File: src/rtl/clock_pkg.sv
// Shared types and BCD helpers for the time-of-day core and its alarm/ring logic.
// Pure declarations: no state, no timing of its own.
package clock_pkg;

   typedef logic [7:0] bcd8_t;

   typedef struct packed {
      bcd8_t hour;
      bcd8_t min;
      bcd8_t sec;
   } time_t;

   typedef enum logic [1:0] {
      IDLE   = 2'd0,
      RING   = 2'd1,
      SNOOZE = 2'd2
   } ring_state_e;

   localparam bcd8_t MAX_SEC  = 8'h59;
   localparam bcd8_t MAX_MIN  = 8'h59;
   localparam bcd8_t MAX_HOUR = 8'h23;

   // Both digits decimal and the value within the field's range.
   function automatic logic bcd_valid(input bcd8_t v, input bcd8_t lim);
      return (v[7:4] <= 4'd9) && (v[3:0] <= 4'd9) && (v <= lim);
   endfunction

   function automatic bcd8_t bcd_inc(input bcd8_t v, input bcd8_t lim);
      if (v >= lim) return '0;
      if (v[3:0] == 4'd9) return {v[7:4] + 4'd1, 4'd0};
      return v + 8'd1;
   endfunction

endpackage

File: src/rtl/bcd_counter_mod.sv
// Two-digit BCD modulo counter (0..MOD_MAX); load beats enable, carry is combinational.
// Latency: q updates on the edge after en/load; no backpressure, en and load always accepted.
module bcd_counter_mod
   import clock_pkg::*;
#(
   parameter bcd8_t MOD_MAX = 8'h59
) (
   input  logic  CP,
   input  logic  _CR,
   input  logic  en,
   input  logic  load,
   input  bcd8_t load_val,
   output bcd8_t q,
   output logic  carry
);

   always_ff @(posedge CP or negedge _CR) begin
      if (!_CR) begin
         q <= '0;
      end else if (load) begin
         q <= load_val;
      end else if (en) begin
         q <= bcd_inc(q, MOD_MAX);
      end
   end

   // High in the cycle whose enable wraps the counter back to 00.
   assign carry = en && !load && (q == MOD_MAX);

endmodule

File: src/rtl/multi_alarm_timekeeper.sv
// BCD time-of-day with NUM_ALARMS alarm slots, ring/snooze FSM; HOURLY_CHIME_EN adds the hourly chime.
// Latency: all outputs registered, one cycle after the tick/strobe; no backpressure, strobes always accepted.
module multi_alarm_timekeeper
   import clock_pkg::*;
#(
   parameter  int NUM_ALARMS = 4,
   parameter  int RING_SECS  = 60,
   parameter  int SNOOZE_MIN = 5,
   localparam int IW         = (NUM_ALARMS > 1) ? $clog2(NUM_ALARMS) : 1
) (
   input  logic                  CP,
   input  logic                  _CR,
   input  logic                  tick_1hz,
   input  logic                  set_en,
   input  logic [23:0]           set_time,
   output logic                  set_err,
   input  logic                  alm_we,
   input  logic [IW-1:0]         alm_idx,
   input  logic [15:0]           alm_time,
   input  logic [NUM_ALARMS-1:0] alm_enable,
   input  logic                  snooze,
   input  logic                  dismiss,
   output logic [23:0]           show_time,
   output logic                  ring,
   output logic [IW-1:0]         ring_idx,
   output logic                  chime
);

   localparam logic [7:0]  RING_LOAD = 8'(RING_SECS);
   localparam logic [11:0] SNZ_LOAD  = 12'(SNOOZE_MIN * 60);

   time_t set_t;
   logic  set_valid;
   logic  set_ok;
   logic  set_err_q;
   logic  tick_eff;

   bcd8_t sec_q, min_q, hour_q;
   logic  sec_carry, min_carry, hour_carry_unused;

   assign set_t     = set_time;
   assign set_valid = bcd_valid(set_t.hour, MAX_HOUR) &&
                      bcd_valid(set_t.min,  MAX_MIN)  &&
                      bcd_valid(set_t.sec,  MAX_SEC);
   assign set_ok    = set_en && set_valid;
   // A tick colliding with a set strobe is dropped.
   assign tick_eff  = tick_1hz && !set_en;

   bcd_counter_mod #(.MOD_MAX(MAX_SEC)) u_sec (
      .CP       (CP),
      ._CR      (_CR),
      .en       (tick_eff),
      .load     (set_ok),
      .load_val (set_t.sec),
      .q        (sec_q),
      .carry    (sec_carry)
   );

   bcd_counter_mod #(.MOD_MAX(MAX_MIN)) u_min (
      .CP       (CP),
      ._CR      (_CR),
      .en       (sec_carry),
      .load     (set_ok),
      .load_val (set_t.min),
      .q        (min_q),
      .carry    (min_carry)
   );

   bcd_counter_mod #(.MOD_MAX(MAX_HOUR)) u_hour (
      .CP       (CP),
      ._CR      (_CR),
      .en       (min_carry),
      .load     (set_ok),
      .load_val (set_t.hour),
      .q        (hour_q),
      .carry    (hour_carry_unused)
   );

   always_ff @(posedge CP or negedge _CR) begin
      if (!_CR) begin
         set_err_q <= 1'b0;
      end else begin
         set_err_q <= set_en && !set_valid;
      end
   end

   assign set_err   = set_err_q;
   assign show_time = {hour_q, min_q, sec_q};

   // Alarm slot storage, {hour,min} BCD per slot.
   logic [15:0] slot_hm [NUM_ALARMS];
   logic        alm_ok;

   assign alm_ok = bcd_valid(alm_time[15:8], MAX_HOUR) && bcd_valid(alm_time[7:0], MAX_MIN);

   always_ff @(posedge CP or negedge _CR) begin
      if (!_CR) begin
         for (int i = 0; i < NUM_ALARMS; i++) slot_hm[i] <= '0;
      end else begin
         for (int i = 0; i < NUM_ALARMS; i++) begin
            if (alm_we && alm_ok && (alm_idx == IW'(i))) slot_hm[i] <= alm_time;
         end
      end
   end

   // Matching uses the {hour,min} the counters are about to take on this tick.
   bcd8_t          next_min, next_hour;
   logic           match_any;
   logic [IW-1:0]  match_idx;

   assign next_min  = bcd_inc(min_q, MAX_MIN);
   assign next_hour = (min_q == MAX_MIN) ? bcd_inc(hour_q, MAX_HOUR) : hour_q;

   always_comb begin
      match_any = 1'b0;
      match_idx = '0;
      for (int i = NUM_ALARMS - 1; i >= 0; i--) begin
         if (sec_carry && alm_enable[i] && (slot_hm[i] == {next_hour, next_min})) begin
            match_any = 1'b1;
            match_idx = IW'(i);
         end
      end
   end

   ring_state_e   state, state_nxt;
   logic [7:0]    ring_cnt, ring_cnt_nxt;
   logic [11:0]   snz_cnt, snz_cnt_nxt;
   logic [IW-1:0] ring_idx_q, ring_idx_nxt;
   logic          idx_armed;

   assign idx_armed = alm_enable[ring_idx_q];

   always_ff @(posedge CP or negedge _CR) begin
      if (!_CR) begin
         state      <= IDLE;
         ring_cnt   <= '0;
         snz_cnt    <= '0;
         ring_idx_q <= '0;
      end else begin
         state      <= state_nxt;
         ring_cnt   <= ring_cnt_nxt;
         snz_cnt    <= snz_cnt_nxt;
         ring_idx_q <= ring_idx_nxt;
      end
   end

   always_comb begin
      state_nxt    = state;
      ring_cnt_nxt = ring_cnt;
      snz_cnt_nxt  = snz_cnt;
      ring_idx_nxt = ring_idx_q;
      case (state)
         IDLE: begin
            if (match_any) begin
               state_nxt    = RING;
               ring_idx_nxt = match_idx;
               ring_cnt_nxt = RING_LOAD;
            end
         end
         RING: begin
            if (dismiss || !idx_armed) begin
               state_nxt = IDLE;
            end else if (snooze) begin
               state_nxt   = SNOOZE;
               snz_cnt_nxt = SNZ_LOAD;
            end else if (tick_1hz && (ring_cnt != 8'd0)) begin
               ring_cnt_nxt = ring_cnt - 8'd1;
               if (ring_cnt == 8'd1) state_nxt = IDLE;
            end
         end
         SNOOZE: begin
            if (dismiss || !idx_armed) begin
               state_nxt = IDLE;
            end else if (match_any) begin
               // A fresh alarm preempts the pending snooze.
               state_nxt    = RING;
               ring_idx_nxt = match_idx;
               ring_cnt_nxt = RING_LOAD;
            end else if (tick_1hz && (snz_cnt != 12'd0)) begin
               snz_cnt_nxt = snz_cnt - 12'd1;
               if (snz_cnt == 12'd1) begin
                  state_nxt    = RING;
                  ring_cnt_nxt = RING_LOAD;
               end
            end
         end
         default: state_nxt = IDLE;
      endcase
   end

   assign ring     = (state == RING);
   assign ring_idx = ring_idx_q;

`ifdef HOURLY_CHIME_EN
   logic chime_q;
   logic ring_start;

   assign ring_start = (state_nxt == RING) && (state != RING);

   // Hour rollover raises the chime for one second unless an alarm starts ringing on that tick.
   always_ff @(posedge CP or negedge _CR) begin
      if (!_CR) begin
         chime_q <= 1'b0;
      end else if (tick_1hz) begin
         chime_q <= min_carry && !ring_start;
      end
   end

   assign chime = chime_q;
`else
   assign chime = 1'b0;
`endif

endmodule
File: config.mk
export PLATFORM = ihp-sg13g2
export DESIGN_NAME = multi_alarm_timekeeper
export DESIGN_NICKNAME = d
export VERILOG_FILES = /design/src/rtl/clock_pkg.sv /design/src/rtl/bcd_counter_mod.sv /design/src/rtl/multi_alarm_timekeeper.sv
export SDC_FILE = /design/constraint.sdc
export NUM_CORES = 1
export LEC_CHECK = 0
export BUFFER_PORTS_ARGS = -buffer_cell sg13g2_buf_2
export CELL_PAD_IN_SITES_DETAIL_PLACEMENT = 1
export CELL_PAD_IN_SITES_GLOBAL_PLACEMENT = 2
export CORE_ASPECT_RATIO = 0.6
export CORE_MARGIN = 35
export CORE_UTILIZATION = 43
export CTS_BUF_LIST = sg13g2_buf_2
export CTS_CLUSTER_DIAMETER = 40
export DETAILED_ROUTE_END_ITERATION = 8
export PLACE_DENSITY_LB_ADDON = 0.1
export SLEW_MARGIN = 40
export SYNTH_ARGS = -nofsm -noshare
export SYNTH_HDL_FRONTEND = slang
export SYNTH_HIERARCHICAL = 1
export SYNTH_SLANG_ARGS = --single-unit
File: constraint.sdc
create_clock -name CP -period 6.26 [get_ports CP]
set_input_delay 0.939 -clock CP [delete_from_list [all_inputs] [get_ports CP]]
set_output_delay 0.939 -clock CP [all_outputs]
set_load 0.005 [all_outputs]
File: ihp-sg13g2_excerpts/config.mk
# Some lines of ihp-sg13g2/config.mk
# A value set with ?= is a default, which the design's own settings replace.
export DONT_USE_CELLS += \
sg13g2_lgcp_1 \
sg13g2_sighold \
sg13g2_slgcp_1 \
sg13g2_dfrbp_2
export CORE_MARGIN ?= 17.5
export PLACE_DENSITY ?= 0.65
export MIN_ROUTING_LAYER    ?= Metal2
export MAX_ROUTING_LAYER    ?= Metal5
File: ihp-sg13g2_excerpts/tech.lef
# Some lines of ihp-sg13g2/lef/sg13g2_tech.lef
LAYER Metal1
  TYPE ROUTING ;
  DIRECTION HORIZONTAL ;
  PITCH 0.42 ;
  WIDTH 0.16 ;
END Metal1
LAYER Metal2
  TYPE ROUTING ;
  DIRECTION VERTICAL ;
  PITCH 0.48 ;
  WIDTH 0.20 ;
END Metal2
LAYER Metal3
  TYPE ROUTING ;
  DIRECTION HORIZONTAL ;
  PITCH 0.42 ;
  WIDTH 0.20 ;
END Metal3
LAYER Metal4
  TYPE ROUTING ;
  DIRECTION VERTICAL ;
  PITCH 0.48 ;
  WIDTH 0.20 ;
END Metal4
LAYER Metal5
  TYPE ROUTING ;
  DIRECTION HORIZONTAL ;
  PITCH 0.42 ;
  WIDTH 0.20 ;
END Metal5
# Some lines of ihp-sg13g2/lef/sg13g2_stdcell.lef
SITE CoreSite
  CLASS CORE ;
  SIZE 0.48 BY 3.78 ;
END CoreSite
File: ihp-sg13g2_excerpts/setRC.tcl
# Some lines of ihp-sg13g2/setRC.tcl
# kohm/um and pF/um, for estimates until the routed wires are extracted.
set_layer_rc -layer Metal2 -resistance 2.53519E-03 -capacitance 1.69121E-04
set_layer_rc -layer Metal3 -resistance 1.54329E-03 -capacitance 1.82832E-04
set_layer_rc -layer Metal4 -resistance 6.31424E-04 -capacitance 1.66454E-04
set_layer_rc -layer Metal5 -resistance 6.84051E-04 -capacitance 8.57431E-05
set_wire_rc -signal -resistance 2.07259E-03 -capacitance 1.73072E-04
set_wire_rc -clock -resistance 2.48603E-03 -capacitance 1.44812E-04
File: ihp-sg13g2_excerpts/cells.lib
/* Excerpt of the cell library that the flow read, with its values unchanged. It holds, for a
   selection of cell families, the type with the most instances after synthesis (run 1). It also
   covers part of the worst setup path after layout (run 1). Some of that path's arcs have their
   delay table, with only the index points near the path's slews and loads. Of an arc's conditions,
   only those that set its delay on the path are kept. The other tables are samples, cut to their
   first index points. Everything else is left out. */
/* ihp-sg13g2/lib/sg13g2_stdcell_typ_1p20V_25C.lib */
library (sg13g2_stdcell_typ_1p20V_25C) {
  delay_model : table_lookup;
  capacitive_load_unit (1,pf);
  leakage_power_unit : "1pW";
  time_unit : "1ns";
  voltage_unit : "1V";
  nom_temperature : 25;
  nom_voltage : 1.2;
  operating_conditions (sg13g2_stdcell_typ_1p20V_25C) {
    process : 1;
    temperature : 25;
    voltage : 1.2;
  }
  lu_table_template (TIMING_DELAY_7x7ds1) {
    variable_1 : input_net_transition;
    variable_2 : total_output_net_capacitance;
  }
  power_lut_template (passive_POWER_7x1ds1) {
    variable_1 : input_transition_time;
  }
  cell (sg13g2_a21oi_1) {
    area : 9.072;
    pin (Y) {
      direction : "output";
      function : "!((A1*A2)+B1)";
      timing () {
        related_pin : "B1";
        timing_sense : negative_unate;
        timing_type : combinational;
        when : "(A1 * !A2)";
        cell_rise (TIMING_DELAY_7x7ds1) {
          index_1 ("0.0966, 0.174");
          index_2 ("0.001, 0.0234");
          values ( \
            "0.0714742, 0.213119", \
            "0.0880628, 0.246723" \
          );
        }
      }
    }
    pin (A1) {
      direction : "input";
      capacitance : 0.00301392;
      rise_capacitance : 0.00298592;
      fall_capacitance : 0.00304192;
    }
    pin (A2) {
      direction : "input";
      capacitance : 0.00304949;
      rise_capacitance : 0.00309582;
      fall_capacitance : 0.00300316;
    }
    pin (B1) {
      direction : "input";
      capacitance : 0.00287829;
      rise_capacitance : 0.0029488;
      fall_capacitance : 0.00280779;
    }
  }
  cell (sg13g2_buf_1) {
    area : 7.2576;
    pin (X) {
      direction : "output";
      function : "A";
      timing () {
        related_pin : "A";
        timing_sense : positive_unate;
        timing_type : combinational;
        cell_fall (TIMING_DELAY_7x7ds1) {
          index_1 ("0.0186, 0.0966, 0.174");
          index_2 ("0.039, 0.0648");
          values ( \
            "0.142774, 0.200168", \
            "0.177085, 0.234525", \
            "0.198522, 0.256115" \
          );
        }
      }
    }
    pin (A) {
      direction : "input";
      capacitance : 0.00226339;
      rise_capacitance : 0.00229273;
      fall_capacitance : 0.00223405;
    }
  }
  cell (sg13g2_dfrbpq_1) {
    area : 48.9888;
    cell_leakage_power : 510.516;
    pin (Q) {
      direction : "output";
      function : "IQ";
    }
    pin (CLK) {
      direction : "input";
      capacitance : 0.00276968;
      rise_capacitance : 0.00296935;
      fall_capacitance : 0.00253673;
      internal_power () {
        rise_power (passive_POWER_7x1ds1) {
          index_1 ("0.0186, 0.0966");
          values ( \
            "0.0110468, 0.0106605" \
          );
        }
      }
    }
    pin (D) {
      direction : "input";
      capacitance : 0.00141962;
      rise_capacitance : 0.00140953;
      fall_capacitance : 0.00142972;
    }
    pin (RESET_B) {
      direction : "input";
      capacitance : 0.00508666;
      rise_capacitance : 0.00509659;
      fall_capacitance : 0.00507838;
    }
    ff (IQ,IQN) {
      clear : "RESET_B'";
      clocked_on : "CLK";
      next_state : "D";
    }
  }
  cell (sg13g2_nand2_1) {
    area : 7.2576;
    cell_leakage_power : 81.2456;
    pin (Y) {
      direction : "output";
      function : "!(A*B)";
    }
    pin (A) {
      direction : "input";
      capacitance : 0.00288593;
      rise_capacitance : 0.00292764;
      fall_capacitance : 0.00284422;
    }
    pin (B) {
      direction : "input";
      capacitance : 0.00297812;
      rise_capacitance : 0.00309603;
      fall_capacitance : 0.0028602;
    }
  }
  cell (sg13g2_nand4_1) {
    area : 10.8864;
    pin (Y) {
      direction : "output";
      function : "!(A*B*C*D)";
      timing () {
        related_pin : "C";
        timing_sense : negative_unate;
        timing_type : combinational;
        cell_fall (TIMING_DELAY_7x7ds1) {
          index_1 ("0.0186, 0.0966, 0.174");
          index_2 ("0.001, 0.0234");
          values ( \
            "0.0791897, 0.257114", \
            "0.10484, 0.287102", \
            "0.122763, 0.31317" \
          );
        }
      }
    }
    pin (A) {
      direction : "input";
      capacitance : 0.00287103;
      rise_capacitance : 0.00290247;
      fall_capacitance : 0.00283958;
    }
    pin (B) {
      direction : "input";
      capacitance : 0.00301034;
      rise_capacitance : 0.00310698;
      fall_capacitance : 0.00291369;
    }
    pin (C) {
      direction : "input";
      capacitance : 0.00302907;
      rise_capacitance : 0.00313842;
      fall_capacitance : 0.00291972;
    }
    pin (D) {
      direction : "input";
      capacitance : 0.00299934;
      rise_capacitance : 0.00312127;
      fall_capacitance : 0.00287742;
    }
  }
  cell (sg13g2_o21ai_1) {
    area : 9.072;
    cell_leakage_power : 126.64;
    pin (Y) {
      direction : "output";
      function : "!((A1+A2)*B1)";
      timing () {
        related_pin : "A1";
        timing_sense : negative_unate;
        timing_type : combinational;
        cell_fall (TIMING_DELAY_7x7ds1) {
          index_1 ("0.0186, 0.0966");
          index_2 ("0.001, 0.0234");
          values ( \
            "0.0463427, 0.141384", \
            "0.0732122, 0.176555" \
          );
        }
      }
    }
    pin (A1) {
      direction : "input";
      capacitance : 0.00337155;
      rise_capacitance : 0.00346418;
      fall_capacitance : 0.00327892;
    }
    pin (A2) {
      direction : "input";
      capacitance : 0.0033406;
      rise_capacitance : 0.00352754;
      fall_capacitance : 0.00315366;
    }
    pin (B1) {
      direction : "input";
      capacitance : 0.00320963;
      rise_capacitance : 0.00329962;
      fall_capacitance : 0.00311964;
    }
  }
}
; Use of the excerpt's cells after synthesis (run 1)
[synth_cell_usage]
columns = cell, n, area_um2
row1 = dfrbpq_1, 113, 5535.7
row2 = o21ai_1, 98, 889.1
row3 = nand2_1, 89, 645.9
row4 = a21oi_1, 50, 453.6
row5 = nand4_1, 31, 337.5
row6 = buf_1, 29, 210.5
row7 = other types (32), 578, 6449.2
row8 = all cells, 988, 14521.5

; Worst setup path after layout (run 1), arc by arc
; Extracted parasitics: loads include the wires, and delays are computed at the effective capacitance, not at the whole load.
[layout_launch]
kind = input-to-reg
port_arrival_ns = 0.9390
[layout_path_arcs]
columns = cell, pins, edges, wire_delay_in_ns, in_slew_ns, output_load_pF, arc_delay_ns
row1 = buf_2, A -> X, rise -> rise, 0.0001, 0.0002, 0.0089, 0.0593
row2 = o21ai_1, A1 -> Y, rise -> fall, 0.0001, 0.0285, 0.0052, 0.0676
row3 = a21oi_1, A2 -> Y, fall -> rise, 0.0000, 0.0495, 0.0090, 0.1138
row4 = nor2_1, B -> Y, rise -> fall, 0.0002, 0.0991, 0.0066, 0.0628
row5 = and2_1, B -> X, fall -> fall, 0.0001, 0.0412, 0.0270, 0.1367
row6 = nand3b_1, A_N -> Y, fall -> fall, 0.0005, 0.0902, 0.0032, 0.1186
row7 = nor4_1, D -> Y, fall -> rise, 0.0000, 0.0728, 0.0211, 0.3304
row8 = nand3b_1, B -> Y, rise -> fall, 0.0005, 0.3967, 0.0093, 0.2024
row9 = a21oi_1, B1 -> Y, fall -> rise, 0.0001, 0.1434, 0.0044, 0.1046
row10 = nand4_1, C -> Y, rise -> fall, 0.0000, 0.0815, 0.0085, 0.1607
row11 = nor4_2, C -> Y, fall -> rise, 0.0001, 0.1293, 0.0046, 0.1440
row12 = nand4_1, D -> Y, rise -> fall, 0.0000, 0.1097, 0.0091, 0.1778
row13 = nor4_2, B -> Y, fall -> rise, 0.0001, 0.1455, 0.0137, 0.2196
row14 = a22oi_1, A2 -> Y, rise -> fall, 0.0003, 0.1746, 0.0177, 0.1844
row15 = and3_1, B -> X, fall -> fall, 0.0002, 0.1370, 0.0088, 0.1358
row16 = buf_1, A -> X, fall -> fall, 0.0001, 0.0416, 0.0462, 0.1683
row17 = o21ai_1, A1 -> Y, fall -> rise, 0.0003, 0.1473, 0.0050, 0.1374
row18 = a21o_1, A2 -> X, rise -> rise, 0.0000, 0.1006, 0.0038, 0.1281
[layout_path_end]
arrival_ns = 3.5941
t_required_ns = 6.5719
setup_slack_ns = 2.9777

==> results.yml, run 1 <==
grt:
  grt_pass1_wl_mm: 60.1
  antenna_found_initial: 1
  grt.total_usage_pct: 7.91
  grt_pass1_vias: 8574
  grt-ovfl-total: 0
  grt_start_max_net_pins: 17
placement:
  io_buffers: 80
  place_ws_ns: 2.57
  place_congestion: 0.540
  dpl.cell_count: 1082
  dpl.hpwl_mm: 32.3
synthesis:
  syn-instance-count: 987
  postSynthAreaPerCell_um2: 14.7
  yosysWarnings: 6
  syn-cell-area_um2: 14500
  synth.net_count: 1040
clock_tree:
  cts.path.max_buffers: 3
  clk_pin_slew_ns: 0.06
  clk_latency_ns: 0.43
  cts_tree: "done"
  root_buffer: "buf_2"
  ctsHtreeMaxLevel: 5
  cts.sinks: 113
  cts_setup_buffers: 0
  cts_hold_buf: 0
  cts.repair.resized: 0
  cts_buffers: 49
power_and_ir_drop:
  p_total_w: 0.00176
  clockPowerShare_pct: 21.9
  leakage_nw: 988
  ir_drop_mv: 2.27
  power_frac_seq_pct: 61.2
  switchingPower_w: 0.000450
  switching_share_pct: 25.6
  power.internal_w: 0.00131
  p_per_area_nw_per_um2: 113
  power_frac_comb_pct: 16.9
timing:
  rsz0062_at_grt: "false"
  finalSetupViolCount: 0
  max-slew-margin-rel_pct: 67.4
  drv_fanout: 1
  finalHoldViolCount: 0
  finalCriticalPeriod_ns: 3.28
  period_share_pct: 52.4
  worst_pin_slew_ns: 0.816
  fin_setup_tns_ns: 0
  slew_violations: 0
  timing.final.ws_setup_ns: 2.98
  fmax_ghz: 0.305
  fin_skew_ns: 0.0177
drt:
  dr.pass1.iters: 4
  avgViaCountPerCell: 6.72
  drcViolationCount: 0
  wirelength_mm: 39.7
  wl_metal2_mm: 16.8
  dr_total_vias: 7696
  metal4_length_um: 391
  wire_per_inst_um: 34.7
  dr_wl_metal3_mm: 22.5
  final_antenna_net_count: 0
  drt_iter0_drc: 332
worst_setup_path:
  cp-end-kind: "register"
  crit_path_top_delay_cell: "nor4_1"
  critPathBufInv: 2
  crit_type: "primary input to register"
  cp-startpoint: "set_time[20]"
  cp_cell_sequence: "buf_2 > o21ai_1 > a21oi_1 > nor2_1 > and2_1 > nand3b_1 > nor4_1 > nand3b_1 > a21oi_1 > nand4_1 > nor4_2 > nand4_1 > nor4_2 > a22oi_1 > and3_1 > buf_1 > o21ai_1 > a21o_1"
  worstPathMaxFanout: 8
  critPathMaxStageDelay_ns: 0.33
  worstPathArrival_ns: 3.59
  rr_startpoint: "u_min/q[4]"
  path_delay_family: "simple AND/OR/NAND/NOR gates"
  required_ns: 6.57
  start_kind: "primary input"
floorplan:
  start_util_pct: 45.1
  num_tap_cells: 0
  core_area_um2: 32200
  io_pins: 82
  rows: 36
  die_h_um: 212
  die_w_um: 307
  dieArea_um2: 65200
final_layout:
  antenna_cells: 0
  num-fill-cells: 2324
  multi_input_area_um2: 7900
  drive_above_1_share_pct: 12.4
  syn_to_final_growth_pct: 7.37
  final_nets: 1186
  regArea_um2: 5540
  fin_cells: 1146
run_status:
  outcome: "finished with violations"
  violations: "max-fanout violations"
worst_hold_path:
  min_path_type: "register to register"
  min_from: "ring_cnt[7]"
run:
  maxCapViolCount: 0
==> sequential cells by signal, indices dropped and copies added, names as in the netlist <==
signal / count
u_min/q: 8
ring_cnt: 8
ring_idx: 2
slot_hm: 64
snz_cnt: 12
u_sec/q: 8
state: 2
u_hour/q: 8
set_err: 1
==> power groups by stage <==
| stage | Clock, W | Sequential [W] | Combinational [W] |
|---|---|---|---|
| after floorplan | 0 | 0.00108 | 0.000186 |
| after global placement | 0 | 0.00109 | 0.000290 |
| after detailed placement | 0 | 0.00109 | 0.000294 |
| after CTS | 0.000384 | 0.00108 | 0.000295 |
| after global routing | 0.000425 | 0.00108 | 0.000327 |
| final | 0.000385 | 0.00108 | 0.000298 |
==> worst min-delay path, stage by stage (launching register included) <==
cell      delay [ns]
dfrbpq_1        0.19
inv_1           0.03
a21oi_1         0.03
==> path summary, 6_finish.rpt <==
check | cells past startpoint | slack [ns] | endpoint
max | 18 | 2.98 | snz_cnt[9]
min reg2reg | 2 | 0.28 | ring_cnt[7]
max reg2reg | 14 | 3.24 | snz_cnt[9]
min in group asynchronous | 1 | 0.71 | u_sec/q[6]
min | 2 | 0.28 | ring_cnt[7]
max in group asynchronous | 5 | 4.48 | slot_hm[52]
==> cells in the final DEF (no fill, tap or decap) <==
cell,instances
nand4_1,31
buf_1,76
mux4_1,1
nor4_2,3
a21oi_2,5
nor3_2,2
inv_1,75
o21ai_1,98
tielo,1
or3_1,10
a21oi_1,50
xnor2_1,26
or4_1,1
nor2b_1,33
and2_2,1
and4_1,7
and3_2,1
dfrbpq_1,113
and3_1,15
nand3_1,48
xor2_1,12
nor2_2,1
a22oi_1,25
mux2_1,49
buf_2,129
nor4_1,26
nand2b_1,20
nand3b_1,15
or2_1,8
a221oi_1,26
and2_1,31
nor3_1,35
nor2_1,56
a21o_1,27
nand2_1,89
==> final cells by class <==
cell class	instances	share of cell area, %
multi-input cells	752	50.7
flip-flops and latches	113	35.5
repair buffers	156	8.20
clock buffers	49	2.85
inverters	60	2.10
clock inverters	15	0.524
tie cells	1	0.0466
==> per-stage QoR <==
stage	util (%)	hold WS (ns)	area [µm²]
after detailed placement	46.7	0.263	15100
after CTS	48.4	0.281	15600
after global placement	46.7	0.256	15100
after global routing	48.4	0.292	15600
final	48.4	0.280	15600
after floorplan	-	0.245	14500
==> routing by layer <==
layer	vias to the layer above	share of wire, %	GRT usage [%]
Metal1	3897	-	-
Metal3	83	57	16.6
Metal5	-	0.30	0.0576
Metal4	10	0.98	0.0648
Metal2	3706	42	14.7
Power figures use the tool's default switching activity.
==> run 2, diff against run 1 <==
--- a/config.mk
+++ b/config.mk
@@ -10,7 +10,7 @@
 export CELL_PAD_IN_SITES_GLOBAL_PLACEMENT = 2
 export CORE_ASPECT_RATIO = 0.6
 export CORE_MARGIN = 35
-export CORE_UTILIZATION = 43
+export CORE_UTILIZATION = 40
 export CTS_BUF_LIST = sg13g2_buf_2
 export CTS_CLUSTER_DIAMETER = 40
 export DETAILED_ROUTE_END_ITERATION = 8
==> constraint.sdc (replaced) <==
create_clock -name CP -period 3.05 [get_ports CP]
set_input_delay 0.4575 -clock CP [delete_from_list [all_inputs] [get_ports CP]]
set_output_delay 0.4575 -clock CP [all_outputs]
set_load 0.005 [all_outputs]
==> run 2 against run 1 <==
The run still ends with max-fanout violations unresolved. Total power grew 100%. Sequential share of layout area shrank 0.28 points. Clock power grew 99%. Via count shrank 0.39%. Final cell count grew 1.2%. Critical path depth shrank 6. Clock skew grew 0.0058 ns. Largest power group unchanged.
==> results.yml, run 2 (synthesis gave the netlist of run 1 again) <==
run_status:
  outcome: "finished with violations"
  violations: "max-fanout violations"
timing:
  finalCriticalPeriod_ns: 2.85
  finalSetupViolCount: 0
  rsz0062_at_grt: "false"
  fin_skew_ns: 0.0235
  period_share_pct: 93.4
  finalHoldViolCount: 0
  worst_pin_slew_ns: 0.533
  fin_setup_tns_ns: 0
  max-slew-margin-rel_pct: 78.7
  slew_violations: 0
  drv_fanout: 1
  fmax_ghz: 0.351
floorplan:
  core_area_um2: 35300
  die_w_um: 316
  die_h_um: 218
  rows: 38
  dieArea_um2: 68700
  num_tap_cells: 0
  start_util_pct: 41.1
  io_pins: 82
worst_setup_path:
  cp-end-kind: "register"
  ff2ff_path_depth: 12
  cp-startpoint: "u_min/q[0]"
  rr_startpoint: "u_min/q[0]"
  crit_path_top_delay_cell: "nand3_1"
  start_kind: "register"
  r2r_setup_slack_ns: 0.20
  crit_type: "register to register"
  rr_endpoint: "snz_cnt[8]"
  worstPathMaxFanout: 8
  cp_cell_sequence: "and3_1 > and4_1 > buf_1 > buf_1 > nand2_1 > o21ai_1 > a21o_1 > nor4_1 > a22oi_1 > nand3_1 > a221oi_1 > a21o_1"
  critPathMaxStageDelay_ns: 0.41
  worstPathArrival_ns: 3.16
  required_ns: 3.36
power_and_ir_drop:
  power_frac_seq_pct: 61.6
  switchingPower_w: 0.000898
  power_frac_comb_pct: 17.1
  leakage_nw: 1170
  p_total_w: 0.00359
  ir_drop_mv: 2.25
  power.internal_w: 0.00269
  p_per_area_nw_per_um2: 229
  switching_share_pct: 25.0
  clockPowerShare_pct: 21.4
final_layout:
  fin_util_pct: 44.5
  final_common_cell: "buf_2"
  antenna_cells: 0
  multi_input_area_um2: 7900
  final_cell_area_um2: 15700
  top_register: "slot_hm"
  final_cell_mix: "buf_2, dfrbpq_1, o21ai_1"
  num-fill-cells: 2575
  final_nets: 1200
  reg.largest.list: "slot_hm: 64 flops, snz_cnt: 12 flops"
  drive_above_1_share_pct: 12.6
  largest_reg_flops: 64
  fin_cells: 1160
  regArea_um2: 5540
  syn_to_final_growth_pct: 8.22
placement:
  io_buffers: 80
  dpl.cell_count: 1096
  placed_cell_area_um2: 15200
  place_congestion: 0.530
  dpl.hpwl_mm: 32.5
drt:
  drcViolationCount: 0
  wirelength_mm: 39.8
  wire_per_inst_um: 34.4
  dr_total_vias: 7666
  drt_iter0_drc: 241
  final_antenna_net_count: 0
  dr.pass1.iters: 4
  avgViaCountPerCell: 6.61
clock_tree:
  cts_hold_buf: 0
  ctsHtreeMaxLevel: 5
  cts.sinks: 113
  cts_buffers: 49
  root_buffer: "buf_2"
  cts_tree: "done"
  cts_setup_buffers: 0
  cts.repair.resized: 0
  cts.path.max_buffers: 3
  clk_latency_ns: 0.44
  clk_pin_slew_ns: 0.06
worst_hold_path:
  hold_end: "u_sec/q[6]"
  hold_depth: 3
  min_from: "set_time[6]"
  min_path_type: "primary input to register"
run:
  maxCapViolCount: 0
grt:
  grt_start_max_net_pins: 17
  grt.total_usage_pct: 7.46
  antenna_found_initial: 0
  grt_pass1_wl_mm: 59.5
  grt_pass1_vias: 8451
  grt-ovfl-total: 0
[run 2: area by class of cell]
| type | count | share of cell area [%] |
|---|---|---|
| clock buffers | 49 | 2.83 |
| clock inverters | 15 | 0.520 |
| inverters | 60 | 2.08 |
| multi-input cells | 752 | 50.3 |
| flip-flops and latches | 113 | 35.3 |
| tie cells | 1 | 0.0462 |
| repair buffers | 170 | 8.92 |
[run 2: how the worst max path moves through the flow]
stage	endpoint	slack, ns	cells after the start
2_1_floorplan	ring_cnt[3]	0.13	17
3_3_place_gp	ring_cnt[4]	0.10	16
3_5_place_dp	snz_cnt[1]	0.07	19
4_1_cts	snz_cnt[3]	0.28	12
5_1_grt	snz_cnt[10]	0.02	12
6_report	snz_cnt[8]	0.20	12
[run 2: routing by layer]
metal	wire length [µm]	part of all wire (%)	up-vias	GRT usage (%)
Metal5	311	0.78	-	0.205
Metal4	238	0.60	16	0.0489
Metal3	22400	56	70	15.6
Metal2	16900	42	3656	13.6
Metal1	-	-	3924	-
[run 2: metrics by stage]
| stage | hold slack [ns] | worst slack [ns] |
|---|---|---|
| 2_1_floorplan | 0.245 | 0.126 |
| 6_report | 0.185 | 0.200 |
| 3_5_place_dp | 0.264 | 0.0728 |
| 5_1_grt | 0.115 | 0.0220 |
| 3_3_place_gp | 0.265 | 0.101 |
| 4_1_cts | 0.165 | 0.277 |
[run 2: worst max-delay path, delay by kind of cell (launching register included)]
kind / cells / cell delay [ns]
buf+inv: 2 / 0.34
compound gates: 5 / 0.94
simple gates: 5 / 1.20
flops: 1 / 0.27
[run 2: power groups by stage]
stage	sequential (W)	combinational, W	clock [W]
3_5_place_dp	0.00224	0.000612	0
2_1_floorplan	0.00221	0.000382	0
3_3_place_gp	0.00224	0.000606	0
6_report	0.00221	0.000613	0.000766
5_1_grt	0.00222	0.000676	0.000852
4_1_cts	0.00221	0.000613	0.000770
==> run 3, diff against run 2 <==
==> constraint.sdc (replaced) <==
create_clock -name CP -period 3.05 [get_ports CP]
set_input_delay 0.1525 -clock CP [delete_from_list [all_inputs] [get_ports CP]]
set_output_delay 0.1525 -clock CP [all_outputs]
set_load 0.005 [all_outputs]
==> run 3 against run 2 <==
The flow still finishes with violations (max-fanout violations). Combinational power is 5.4% higher. Final cell count is 3.4% higher. Sequential power is essentially flat. Critical endpoint is now state[1].
==> results.yml, run 3 (synthesis gave the netlist of run 1 again) <==
grt:
  grt.total_usage_pct: 7.64
  grt-ovfl-total: 0
  grt_start_max_net_pins: 17
  grt_pass1_vias: 8848
  grt_pass1_wl_mm: 61.4
  antenna_found_initial: 0
final_layout:
  reg.largest.list: "slot_hm: 64 flops, snz_cnt: 12 flops"
  fin_cells: 1200
  final_cell_area_um2: 16400
  drive_above_1_share_pct: 12.1
  final_cell_mix: "buf_2, dfrbpq_1, o21ai_1"
  antenna_cells: 0
  final_nets: 1240
  syn_to_final_growth_pct: 12.8
  top_register: "slot_hm"
  final_common_cell: "buf_2"
  largest_reg_flops: 64
drt:
  dr.pass1.iters: 4
  avgViaCountPerCell: 6.56
  wirelength_mm: 40.6
  drt_iter0_drc: 296
  drcViolationCount: 0
  wire_per_inst_um: 33.9
  final_antenna_net_count: 0
  dr_total_vias: 7866
worst_setup_path:
  start_kind: "primary input"
  crit_type: "primary input to register"
  required_ns: 3.37
  critPathMaxStageDelay_ns: 0.38
  cp-startpoint: "set_time[15]"
  cp-end-kind: "register"
  crit_top_cell: "nor4_1"
  rr_startpoint: "u_min/q[4]"
  cp_cell_sequence: "dlygate4sd3_1 > buf_2 > nor4_1 > nand4_1 > nor2_1 > and2_1 > nand3b_1 > nor4_1 > buf_1 > nand3b_1 > nor2b_1 > o21ai_1 > a21o_1 > nor4_1 > and4_1 > a22oi_1 > and2_2 > nand4_1 > a21oi_1 > dlygate4sd3_1"
  rr_endpoint: "state[1]"
  crit_path_top_delay_cell: "dlygate4sd3_1"
  r2r_setup_slack_ns: 0.25
  worstPathMaxFanout: 7
  critPathCapture: "state[1]"
  worstPathArrival_ns: 3.21
  ff2ff_path_depth: 13
timing:
  rsz0062_at_grt: "false"
  worst_pin_slew_ns: 0.450
  fin_hold_ws_ns: 0.0753
  period_share_pct: 94.8
  max-slew-margin-rel_pct: 82.1
  timing.final.ws_setup_ns: 0.160
  finalCriticalPeriod_ns: 2.89
  slew_violations: 0
  finalSetupViolCount: 0
  finalHoldViolCount: 0
  fmax_ghz: 0.346
  fin_setup_tns_ns: 0
  drv_fanout: 1
  fin_skew_ns: 0.0202
clock_tree:
  cts.sinks: 113
  ctsHtreeMaxLevel: 5
  cts.path.max_buffers: 3
  clk_latency_ns: 0.44
  root_buffer: "buf_2"
  clk_pin_slew_ns: 0.06
  cts_tree: "done"
  cts.repair.resized: 0
  cts_setup_buffers: 0
  cts_buffers: 49
power_and_ir_drop:
  leakage_nw: 1150
  p_per_area_nw_per_um2: 221
  ir_drop_mv: 3.54
worst_hold_path:
  min_path_type: "primary input to register"
  hold_depth: 4
floorplan:
  start_util_pct: 41.1
  dieArea_um2: 68700
  die_h_um: 218
  die_w_um: 316
  num_tap_cells: 0
  io_pins: 82
  rows: 38
  core_area_um2: 35300
run_status:
  outcome: "finished with violations"
  violations: "max-fanout violations"
placement:
  place_congestion: 0.527
  dpl.cell_count: 1094
  placed_cell_area_um2: 15100
  place_ws_ns: 0.216
  dpl.hpwl_mm: 32.7
  io_buffers: 80
run:
  maxCapViolCount: 0
[run 3: cell count changes in the layout (fill, tap and decap cells not counted)]
cell / delta
buf_4: +1
buf_1: -1
dlygate4sd3_1: +42
buf_2: -1
buf_8: -1
[run 3: cell type report]
class / count / area (µm²)
inverter: 60 / 327
sequential: 113 / 5540
tie: 1 / 7.26
timing repair buffer: 210 / 2060
clock inverter: 15 / 81.6
fill: 2528 / 18900
clock buffer: 49 / 445
multi-input combinational: 752 / 7900
[run 3: timing repair]
action / 4_1_cts / 5_1_grt
hold buffers: 41 / 1
hold endpoints to repair: 82 / 1
setup endpoints to repair: 0 / 0
[run 3: metal layers]
metal | track usage (%) | up-vias | wire [µm]
Metal4 | 0.0183 | 5 | 369
Metal2 | 14.1 | 3771 | 17100
Metal5 | 0.0849 | - | 119
Metal1 | - | 4001 | -
Metal3 | 16.0 | 89 | 23000
[run 3: per-stage QoR]
step,utilization (%),total power (W)
after floorplan,-,0.00259
after global placement,42.9,0.00284
after detailed placement,42.9,0.00285
after CTS,46.3,0.00362
after global routing,46.3,0.00378
final,46.3,0.00362
[run 3: worst min-delay path by stage]
stage	from	to	slack, ns
after floorplan	set_en	set_err	0.24
after global placement	ring_cnt[7]	ring_cnt[7]	0.26
after global routing	alm_idx[1]	slot_hm[49]	0.01
after CTS	set_time[9]	u_min/q[1]	0.004
after detailed placement	ring_cnt[7]	ring_cnt[7]	0.26
final	alm_idx[1]	slot_hm[49]	0.08
[run 3: critical path, delay by kind of cell]
kind            cells  cell delay, ns
compound gates      4            0.51
buf+inv             4            0.95
simple gates       12            1.59
[run 3: power by group]
part           switching [W]  internal, W
sequential          0.000103      0.00211
combinational       0.000366     0.000280
clock               0.000429     0.000330
total               0.000898      0.00272
